**config.mk**
```make
export PLATFORM = ihp-sg13g2
export DESIGN_NAME = alu
export DESIGN_NICKNAME = d
export VERILOG_FILES = /design/src/rtl/alu_pkg.sv /design/src/rtl/alu_shifter.sv /design/src/rtl/alu.sv
export SDC_FILE = /design/constraint.sdc
export NUM_CORES = 1
export LEC_CHECK = 0
export ABC_AREA = 0
export BUFFER_PORTS_ARGS = -buffer_cell sg13g2_buf_4
export CAP_MARGIN = 20
export CORE_MARGIN = 25
export CORE_UTILIZATION = 40
export CTS_BUF_LIST = sg13g2_buf_4 sg13g2_buf_8
export CTS_CLUSTER_SIZE = 8
export DETAILED_ROUTE_END_ITERATION = 8
export PLACE_DENSITY = 0.64
export SYNTH_ARGS = -nofsm -noshare
export SYNTH_HDL_FRONTEND = slang
export SYNTH_SLANG_ARGS = --single-unit
```
**constraint.sdc**
```tcl
create_clock -name clk -period 4.9 [get_ports clk]
set_clock_uncertainty 0.1 [all_clocks]
set_input_delay 0.98 -clock clk [delete_from_list [all_inputs] [get_ports clk]]
set_output_delay 0.98 -clock clk [all_outputs]
set_load 0.05 [all_outputs]
```
**src/rtl/alu_pkg.sv**
```systemverilog
// Shared definitions for the registered ALU: opcodes, status-flag bit positions and default width.
// Optional build macro used by this block: ALU_SHIFT_CARRY_EN (see alu.sv).
package alu_pkg;

    localparam int ALU_WIDTH = 8;

    localparam logic [3:0] OP_ADD  = 4'd0;
    localparam logic [3:0] OP_SUB  = 4'd1;
    localparam logic [3:0] OP_MUL  = 4'd2;
    localparam logic [3:0] OP_CMP  = 4'd3;
    localparam logic [3:0] OP_AND  = 4'd4;
    localparam logic [3:0] OP_OR   = 4'd5;
    localparam logic [3:0] OP_XOR  = 4'd6;
    localparam logic [3:0] OP_NOT  = 4'd7;
    localparam logic [3:0] OP_SHL  = 4'd8;
    localparam logic [3:0] OP_SHR  = 4'd9;
    localparam logic [3:0] OP_SAR  = 4'd10;
    localparam logic [3:0] OP_ROL  = 4'd11;
    localparam logic [3:0] OP_ROR  = 4'd12;
    localparam logic [3:0] OP_NAND = 4'd13;
    localparam logic [3:0] OP_NOR  = 4'd14;
    localparam logic [3:0] OP_XNOR = 4'd15;

    localparam int FLAG_C = 3;
    localparam int FLAG_Z = 2;
    localparam int FLAG_N = 1;
    localparam int FLAG_V = 0;

endpackage

```
**src/rtl/alu_shifter.sv**
```systemverilog
// Combinational barrel shifter/rotator for SHL/SHR/SAR/ROL/ROR, with optional last-bit-out carry.
// The carry output is forced to 0 unless CARRY_EN is set (driven from ALU_SHIFT_CARRY_EN by alu.sv).
module alu_shifter
    import alu_pkg::*;
#(
    parameter int WIDTH    = ALU_WIDTH,
    parameter bit CARRY_EN = 1'b0,
    localparam int SH_W    = $clog2(WIDTH)
) (
    input  logic [3:0]       op,
    input  logic [WIDTH-1:0] a,
    input  logic [SH_W-1:0]  amt,
    output logic [WIDTH-1:0] result,
    output logic             carry
);

    // One guard bit beyond the data catches the last bit shifted out.
    logic [WIDTH:0]          shl_w;
    logic [WIDTH:0]          shr_w;
    logic signed [WIDTH:0]   sar_w;
    logic [2*WIDTH-1:0]      rol_w;
    logic [2*WIDTH-1:0]      ror_w;
    logic                    carry_raw;

    assign shl_w = {1'b0, a} << amt;
    assign shr_w = {a, 1'b0} >> amt;
    assign sar_w = $signed({a, 1'b0}) >>> amt;
    assign rol_w = {a, a} << amt;
    assign ror_w = {a, a} >> amt;

    always_comb begin
        result    = '0;
        carry_raw = 1'b0;
        case (op)
            OP_SHL: begin
                result    = shl_w[WIDTH-1:0];
                carry_raw = shl_w[WIDTH];
            end
            OP_SHR: begin
                result    = shr_w[WIDTH:1];
                carry_raw = shr_w[0];
            end
            OP_SAR: begin
                result    = sar_w[WIDTH:1];
                carry_raw = sar_w[0];
            end
            OP_ROL: begin
                result    = rol_w[2*WIDTH-1:WIDTH];
                carry_raw = rol_w[WIDTH];
            end
            OP_ROR: begin
                result    = ror_w[WIDTH-1:0];
                carry_raw = ror_w[WIDTH-1];
            end
            default: begin
                result    = '0;
                carry_raw = 1'b0;
            end
        endcase
        // A zero shift moves nothing out, so there is no carry.
        carry = CARRY_EN && (amt != '0) && carry_raw;
    end

endmodule

```
**src/rtl/alu.sv**
```systemverilog
// Registered ALU: 16 operations on two WIDTH-bit operands, result/product-high/flags captured each clock.
// Define ALU_SHIFT_CARRY_EN to have shifts and rotates report the last bit moved out in C.
module alu
    import alu_pkg::*;
#(
    parameter int WIDTH = ALU_WIDTH
) (
    input  logic             clk,
    input  logic             rst,
    input  logic [WIDTH-1:0] A,
    input  logic [WIDTH-1:0] B,
    input  logic [3:0]       function_select_lines,
    output logic [WIDTH-1:0] reg_out,
    output logic [WIDTH-1:0] mul_high,
    output logic [3:0]       SREG
);

    localparam int SH_W = $clog2(WIDTH);
`ifdef ALU_SHIFT_CARRY_EN
    localparam bit SHIFT_CARRY_EN = 1'b1;
`else
    localparam bit SHIFT_CARRY_EN = 1'b0;
`endif

    logic [WIDTH:0]       sum;
    logic [WIDTH:0]       diff;
    logic [2*WIDTH-1:0]   prod;
    logic                 add_v;
    logic                 sub_v;
    logic                 cmp_lt;
    logic                 cmp_eq;
    logic                 cmp_gt;
    logic [WIDTH-1:0]     shift_res;
    logic                 shift_c;

    logic [WIDTH-1:0]     reg_out_d, reg_out_q;
    logic [WIDTH-1:0]     mul_high_d, mul_high_q;
    logic [3:0]           sreg_d, sreg_q;
    logic [WIDTH-1:0]     zn_src;
    logic                 c_flag;
    logic                 v_flag;

    assign sum  = {1'b0, A} + {1'b0, B};
    assign diff = {1'b0, A} - {1'b0, B};
    assign prod = {{WIDTH{1'b0}}, A} * {{WIDTH{1'b0}}, B};

    // Signed overflow: operands agree (add) or differ (sub) in sign and the result sign differs from A.
    assign add_v = (A[WIDTH-1] == B[WIDTH-1]) && (sum[WIDTH-1] != A[WIDTH-1]);
    assign sub_v = (A[WIDTH-1] != B[WIDTH-1]) && (diff[WIDTH-1] != A[WIDTH-1]);

    assign cmp_lt = diff[WIDTH];
    assign cmp_eq = (A == B);
    assign cmp_gt = !cmp_lt && !cmp_eq;

    alu_shifter #(
        .WIDTH    (WIDTH),
        .CARRY_EN (SHIFT_CARRY_EN)
    ) u_shifter (
        .op     (function_select_lines),
        .a      (A),
        .amt    (B[SH_W-1:0]),
        .result (shift_res),
        .carry  (shift_c)
    );

    always_comb begin
        reg_out_d  = '0;
        mul_high_d = '0;
        c_flag     = 1'b0;
        v_flag     = 1'b0;
        case (function_select_lines)
            OP_ADD: begin
                reg_out_d = sum[WIDTH-1:0];
                c_flag    = sum[WIDTH];
                v_flag    = add_v;
            end
            OP_SUB: begin
                reg_out_d = diff[WIDTH-1:0];
                c_flag    = diff[WIDTH];
                v_flag    = sub_v;
            end
            OP_MUL: begin
                reg_out_d  = prod[WIDTH-1:0];
                mul_high_d = prod[2*WIDTH-1:WIDTH];
                c_flag     = |prod[2*WIDTH-1:WIDTH];
                v_flag     = |prod[2*WIDTH-1:WIDTH];
            end
            OP_CMP: begin
                reg_out_d = {{(WIDTH-3){1'b0}}, cmp_gt, cmp_eq, cmp_lt};
                c_flag    = diff[WIDTH];
                v_flag    = sub_v;
            end
            OP_AND:  reg_out_d = A & B;
            OP_OR:   reg_out_d = A | B;
            OP_XOR:  reg_out_d = A ^ B;
            OP_NOT:  reg_out_d = ~A;
            OP_NAND: reg_out_d = ~(A & B);
            OP_NOR:  reg_out_d = ~(A | B);
            OP_XNOR: reg_out_d = ~(A ^ B);
            default: begin
                reg_out_d = shift_res;
                c_flag    = shift_c;
            end
        endcase

        // CMP reports Z/N of the underlying subtraction, not of its encoded result.
        zn_src = (function_select_lines == OP_CMP) ? diff[WIDTH-1:0] : reg_out_d;

        sreg_d         = '0;
        sreg_d[FLAG_C] = c_flag;
        sreg_d[FLAG_Z] = (zn_src == '0);
        sreg_d[FLAG_N] = zn_src[WIDTH-1];
        sreg_d[FLAG_V] = v_flag;
    end

    always_ff @(posedge clk or posedge rst) begin
        if (rst) begin
            reg_out_q  <= '0;
            mul_high_q <= '0;
            sreg_q     <= '0;
        end else begin
            reg_out_q  <= reg_out_d;
            mul_high_q <= mul_high_d;
            sreg_q     <= sreg_d;
        end
    end

    assign reg_out  = reg_out_q;
    assign mul_high = mul_high_q;
    assign SREG     = sreg_q;

endmodule

```
Word-level counts from Yosys, hierarchy flattened
Index checks and enable logic that the tools add are counted.
- output and inout bits: 20
- word-level logic and storage cells: 53
- flip-flop bits (word level): 20
- bits of input ports: 22
- muxes and demuxes: 6
- add/sub/neg operators: 2
- shift operators: 5
- $mul: 1
- eq/ne operators: 20
- bitwise gates (word level): 7
- reduce and logical (&&, ||, !) cells: 9
- operator list (cell ; number):
    8-bit case mux with 11 select lines ; 1
    8-bit case mux with 5 select lines ; 1
    4-bit == test, second input constant ; 8
    8-bit inverter ; 4
    4-bit by 3-bit == test with 1-bit output, second input constant ; 4
    8-bit by 8-bit multiplier with 16-bit output ; 1
    8-bit 2-to-1 mux ; 2
    16-bit by 3-bit left shift with 16-bit output ; 1
    16-bit by 3-bit right shift with 8-bit output ; 1
    8-bit by 8-bit adder with 9-bit output ; 1
    9-bit by 3-bit right shift with 9-bit output ; 1
    9-bit by 3-bit >>> shifter with 9-bit output ; 1
    8-bit by 8-bit subtractor with 9-bit output ; 1
    8-bit bitwise AND ; 1
    4-bit by 2-bit == test with 1-bit output, second input constant ; 2
    8-bit == test ; 1
    8-bit zero test ; 1
    8-bit bitwise OR ; 1
    8-bit OR reduction ; 1
    8-bit by 3-bit left shift with 8-bit output ; 1
    8-bit XOR ; 1
    1-bit case mux with 3 select lines ; 2
    4-bit by 1-bit == test with 1-bit output, second input constant ; 1
    4-bit zero test ; 1
    5 further kinds ; 10

Longest topological paths before layout
Gate-level depths: netlist of the first run.
- word-level depth: 6
- mapped depth: 19

By module
From an unflattened synthesis of the first run, not the netlist that was laid out.
- cells, all modules: 953
- area total of the unflattened synthesis: 10835.8 sq um
- by module, submodules not included (module ; sequential area each (sq um) ; times used ; area each (sq um) ; cells each):
    alu ; 979.8 ; 1 ; 9395.6 ; 843
    alu_shifter ; 0.0 ; 1 ; 1440.2 ; 110

Least setup slack after synthesis of the first run
OpenSTA, ideal clock, no wires.
- path type: input port to flip-flop
- start: input port A[0]
- end: register sreg_q[0] (netlist: SREG[0])
- setup slack: 1.438 ns
- cell stages on the path: 19
- library setup time: 0.126 ns
- data arrival time: 3.235 ns
- cells stage by stage: buf_8 -> and2_1 -> buf_2 -> and2_1 -> o21ai_1 -> and2_1 -> buf_2 -> xor2_1 -> xnor2_1 -> and2_1 -> a221oi_1 -> or3_2 -> a221oi_1 -> buf_4 -> nand2b_1 -> buf_4 -> mux2_1 -> nor4_1 -> nand2_1
- longest elaborated chain between the ends: 4
- elaborated cells on any way between the ends: 9
- those cells by class: add/sub (2); mul (1); eq/ne (2); mux (1); reduce/logical (3)
- RTL lines (what ; RTL line ; text):
    start: declaration ; alu.sv:10 ; input logic [WIDTH-1:0] A,
    parallel branches: the longest is 3 deep, another holds 8-bit by 8-bit multiplier with 16-bit output ; - ;
    1-bit case mux with 3 select lines * ; alu.sv:71 ; case (function_select_lines)
    named net sreg_d[0] ; alu.sv:38 ; logic [3:0] sreg_d, sreg_q;
    end signal: assignment ; alu.sv:124 ; sreg_q <= sreg_d;
    end: declaration ; alu.sv:38 ;
Mark *: on every way through the listed nets, which the timed path passes.

Worst setup path in the final report of the first run
- start: input port B[2]
- end: register sreg_q[0] (netlist: SREG[0])
- longest elaborated chain between the ends: 4
- elaborated cells on any way between the ends: 9
- those cells by class: add/sub (2); mul (1); eq/ne (2); mux (1); reduce/logical (3)
- RTL lines (what ; RTL line ; text):
    start: declaration ; alu.sv:11 ; input logic [WIDTH-1:0] B,
    parallel branches: the longest is 3 deep, another holds 8-bit by 8-bit multiplier with 16-bit output ; - ;
    1-bit case mux with 3 select lines * ; alu.sv:71 ;
    named net sreg_d[0] ; alu.sv:38 ;
Marks and branches as above.

==> metrics.yaml, run 1 <==
drv_slew: 0
worst_hold_slack_ps: 1050
nWellTaps: 0
start_kind: "input pin"
top_layer: "Metal5"
cts_resized: 0
wl_metal4_um: 1170
grt_pass1_wl_um: 41100
cts_root_buffer: "buf_8"
antenna_found_initial: 0
leakagePower_nw: 937
nets: 1054
drv_fanout: 0
clock_path_buffers: 2
p_per_area_mw_per_mm2: 93.7
outcome: "finished clean"
grt_max_degree: 9
yosysUniqueCellTypes: 35
synth_top_area_share_pct: 10.7
drcViolationCount: 0
io_buffers: 41
vias: 6959
setup_viol: 0
track_usage_pct: 7.41
setup-tns-final_ps: 0
ys_seq_area_share_pct: 9.30
path_clk_slew_ps: 30
ys_ff_latch: 20
critPathKind: "in -> reg"
avgRoutedWirePerCell_um: 24.6
pre_cts_slack_ps: 780
min_path_type: "in -> async"
syn_to_final_growth_pct: 4.25
via_per_inst: 6.76
grt-ovfl-total: 0
period_share_pct: 82.3
metal2_length_um: 11700
wl_um: 25300
postSynthCellCount: 994
syn-num-nets: 1016
cts_tree: "built"
drtPass1Iterations: 5
antenna_cells: 0
fin_crit_ps: 4030
die_w_um: 212
synth_flop_cell: "dfrbpq_1"
die_h_um: 212
pin_count: 42
peakVddDrop_uv: 4170
place_congestion: 0.527
synth_area_sq_mm: 0.0105
drive_above_1_share_pct: 5.34
cts_buffers: 5
postCtsSetupRepairBufs: 0
start_util_pct: 41.0
path_max_fanout: 8
critPathRequiredTime_ps: 4810
avgSynthCellArea_sq_um: 10.6
synth_area_leaders: "xnor2_1 11%, nand2_1 9.8%, o21ai_1 9.6%"
total_power_mw: 1.03
grt_pass1_vias: 6795
grt_setup_unrepaired: "no"
dieArea_sq_mm: 0.0451
clkSinkCount: 20
setup_slack_ps: 867
worst_pin_slew_ps: 359
hold_violations: 0
cts_hold_buf: 0
timing.fmax_mhz: 248
drt-initial-drc-count: 490
fp.coreArea_sq_mm: 0.0257
fp-row-count: 42
slew-limit-headroom_pct: 85.7
fillCellCount: 1772
antenna_left: 0
final_util_pct: 42.8
crit_arrival_ps: 3950
cap_violations: 0
metal3_length_um: 12400
crit_path_end_kind: "flop"
dp_hpwl_um: 21200
yosysTopAreaCell: "xnor2_1"
htreeDepth: 2
yosys_warnings: 1
==> layout by cell type (no fill, tap or decap), types with 26 or more instances in the layout <==
cell     count
inv_1       26
xnor2_1     78
nand3_1     31
nor3_1      26
nand2_1    142
a21oi_1     90
o21ai_1    112
a22oi_1     36
xor2_1      27
nor2_1      88
buf_1       77
buf_4       41
and2_1      36
==> area by class of cell <==
cell class	instances	area [sq um]	area share, %
multi-input combinational	859	8580	78.1
inverter	28	156	1.42
clock buffer	5	118	1.07
sequential	20	980	8.92
timing repair buffer	118	1150	10.5
==> per-layer routing <==
metal / GRT usage (%) / vias to the layer above
Metal3: 13.0 / 227
Metal2: 16.9 / 3186
Metal1: - / 3539
Metal4: 0.0972 / 7
Metal5: 0 / -
==> sequential cells by signal, indices dropped and copies added (netlist names) <==
| register | flops |
|---|---|
| SREG | 4 |
| mul_high | 8 |
| reg_out | 8 |
==> final timing paths <==
kind	start	end	slack, ps	cells past startpoint
worst min-delay path	rst	mul_high[5]	1050	2
max in group asynchronous	rst	mul_high[7]	3360	3
min in group clk	function_select_lines[1]	reg_out[1]	1200	4
worst max-delay path	B[2]	SREG[0]	870	15
==> cell families (layout without fill, tap and decap cells) <==
group	count (synthesis)	count (layout)	share of synthesized area (%)
AND/OR/NAND/NOR	457	457	37.6
AO/OA/AOI/OAI	284	284	27.0
multiplexers	13	13	2.24
buffers and inverters	115	151	9.30
flip-flops	20	20	9.30
XOR/XNOR	105	105	14.5
==> critical path, stage by stage <==
cell      delay, ps
buf_4            90
buf_1           160
nand2_1         220
o21ai_1         330
xnor2_1         210
xor2_1          250
xnor2_1         210
and2_1          160
a221oi_1        110
or3_2           220
a221oi_1        320
nand2b_1        230
mux2_1          200
a221oi_1        180
nand2_1          80
==> cell usage after synthesis (24+ instances only) <==
library cell / number
and2_1: 36
nand3_1: 31
nand2_1: 142
nor3_1: 26
nor2_1: 88
xnor2_1: 78
xor2_1: 27
o21ai_1: 112
inv_1: 26
nand2b_1: 24
a22oi_1: 36
a21oi_1: 90
buf_1: 60
==> power by group <==
group	internal, mW	total [mW]	switching (mW)
combinational	0.258	0.663	0.405
clock	0.0750	0.115	0.0395
sequential	0.247	0.250	0.00356
==> through the flow <==
stage / cell area (sq um) / cells
4_1_cts: 11000 / 1030
6_report: 11000 / 1030
5_1_grt: 11000 / 1030
2_1_floorplan: 10500 / 994
3_5_place_dp: 10900 / 1025
3_3_place_gp: 10900 / 1025
No activity file was read; power rests on OpenSTA's default activity.
==> run 2, diff against run 1 <==
- PLACE_DENSITY: 0.64 -> 0.66
- clock period: 4.9 -> 3.6 ns (I/O delays scaled with it)
==> run 2 against run 1 <==
Combinational power is 38% higher. Largest power group unchanged. Die area stayed put. Clock-buffer cell count stayed put. Critical path type unchanged. Sequential share of layout area is 0.15 points lower.
==> metrics.yaml, run 2 (synthesis gave the netlist of run 1 again) <==
outcome: "finished clean"
critPathBufInv: 3  # +1
crit_chain: "buf_4 > buf_1 > buf_1 > nand2_1 > xnor2_1 > xnor2_1 > xor2_1 > xnor2_1 > o21ai_1 > xnor2_1 > a21oi_1 > a21oi_1 > a221oi_1 > a21oi_1 > nand3b_1 > nor4_1 > nand2_1"
p_per_area_mw_per_mm2: 127  # +35%
nets: 1078  # +2.3%
finalNonFillerCells: 1054  # +2.3%
grt_pass1_vias: 6684  # -1.6%
hold_violations: 0  # unchanged
clkSinkCount: 20  # unchanged
total_power_mw: 1.41  # +37%
via_per_inst: 6.64  # -1.7%
fillCellCount: 1731  # -2.3%
leakagePower_nw: 934  # -0.36%
die_h_um: 212  # unchanged
cts_buffers: 5  # unchanged
crit_family: "XOR/XNOR gates"
max_stage_delay_ps: 270  # -60 ps
fp-row-count: 42  # unchanged
worst_pin_slew_ps: 343  # -15.4 ps
drcViolationCount: 0  # unchanged
grt_max_degree: 9  # unchanged
syn_to_final_growth_pct: 5.99
antenna_left: 0  # unchanged
vias: 6998  # +0.56%
path_max_fanout: 8  # unchanged
htreeDepth: 2  # unchanged
cap_violations: 0  # unchanged
path_clk_slew_ps: 20  # about the same
postCtsSetupRepairBufs: 0  # unchanged
timing.fmax_mhz: 294
drive_above_1_share_pct: 5.50  # +0.16 points
crit_arrival_ps: 3310  # -640 ps
start_util_pct: 41.0  # unchanged
critPathRequiredTime_ps: 3510  # -1300 ps
cts_tree: "built"
setup-tns-final_ps: 0  # unchanged
dp_hpwl_um: 21100  # -0.78%
min_path_type: "in -> async"
nWellTaps: 0  # unchanged
dieArea_sq_mm: 0.0451  # unchanged
drt-initial-drc-count: 583  # +19%
worst_hold_slack_ps: 813  # -241 ps
grt-ovfl-total: 0  # unchanged
drtPass1Iterations: 5  # unchanged
cts_root_buffer: "buf_8"
die_w_um: 212  # unchanged
crit_path_top_delay_cell: "o21ai_1"
start_kind: "input pin"
final_cell_mix: "142 x nand2_1, 112 x o21ai_1, 99 x buf_1"
track_usage_pct: 7.30  # -0.12 points
grt_pass1_wl_um: 40100  # -2.4%
place_inst: 1049  # +2.3%
fp.coreArea_sq_mm: 0.0257  # unchanged
io_buffers: 41  # unchanged
drv_slew: 0  # unchanged
fin_crit_ps: 3400
avgRoutedWirePerCell_um: 24.0  # -2.5%
pin_count: 42  # unchanged
critPathKind: "in -> reg"
grt_setup_unrepaired: "yes"
antenna_cells: 0  # unchanged
period_share_pct: 94.3
cp_common_cell: "xnor2_1"
slew-limit-headroom_pct: 86.3  # +0.62 points
crit_path_end_kind: "flop"
antenna_found_initial: 0  # unchanged
peakVddDrop_uv: 3270  # -22%
wl_um: 25300  # -0.24%
clock_path_buffers: 2  # unchanged
drv_fanout: 0  # unchanged
final_common_cell: "nand2_1"
setup_viol: 0  # unchanged
place_congestion: 0.526  # -0.17%
-- run 2: cell count changes in the layout (fill, tap and decap cells not counted) --
cell | before | now
buf_1 | 77 | 99
buf_2 | 0 | 2
nand2b_1 | 24 | 23
nand2b_2 | 0 | 1
-- run 2: final cells by class --
cell class	instances	area, sq um	share of cell area [%]
multi-input combinational	859	8580	76.8
timing repair buffer	142	1330	11.9
sequential	20	980	8.77
inverter	28	156	1.40
clock buffer	5	118	1.06
-- run 2: metal layers --
layer,global-route usage (%),up-vias,wire (um)
Metal4,0.0680,2,1220
Metal2,17.0,3201,11800
Metal3,12.5,211,12200
Metal5,0,-,18
Metal1,-,3584,-
-- run 2: final timing paths --
check	startpoint	end	slack [ps]	depth (start not counted)
worst max-delay path	A[2]	SREG[0]	200	17
worst min-delay path	rst	mul_high[4]	810	2
max in group asynchronous	rst	reg_out[0]	2070	4
min in group clk	function_select_lines[1]	reg_out[1]	930	4
-- run 2: metrics by stage --
stage	cell area, sq um	util, %	worst slack [ps]
floorplan	10500	-	398
global placement	11000	43.0	72.9
detailed placement	11000	43.0	41.1
CTS	11200	43.5	187
global route	11200	43.5	-18.4
finish	11200	43.5	204
-- run 2: timing repair --
item                                    4_1_cts  5_1_grt
gates resized for setup                       0        2
hold buffers                                  0        0
endpoints found under the setup margin        0        3
-- run 2: where the power goes --
part / internal [mW] / total, mW / switching [mW]
combinational: 0.358 / 0.917 / 0.560
sequential: 0.336 / 0.341 / 0.00501
clock: 0.102 / 0.155 / 0.0523
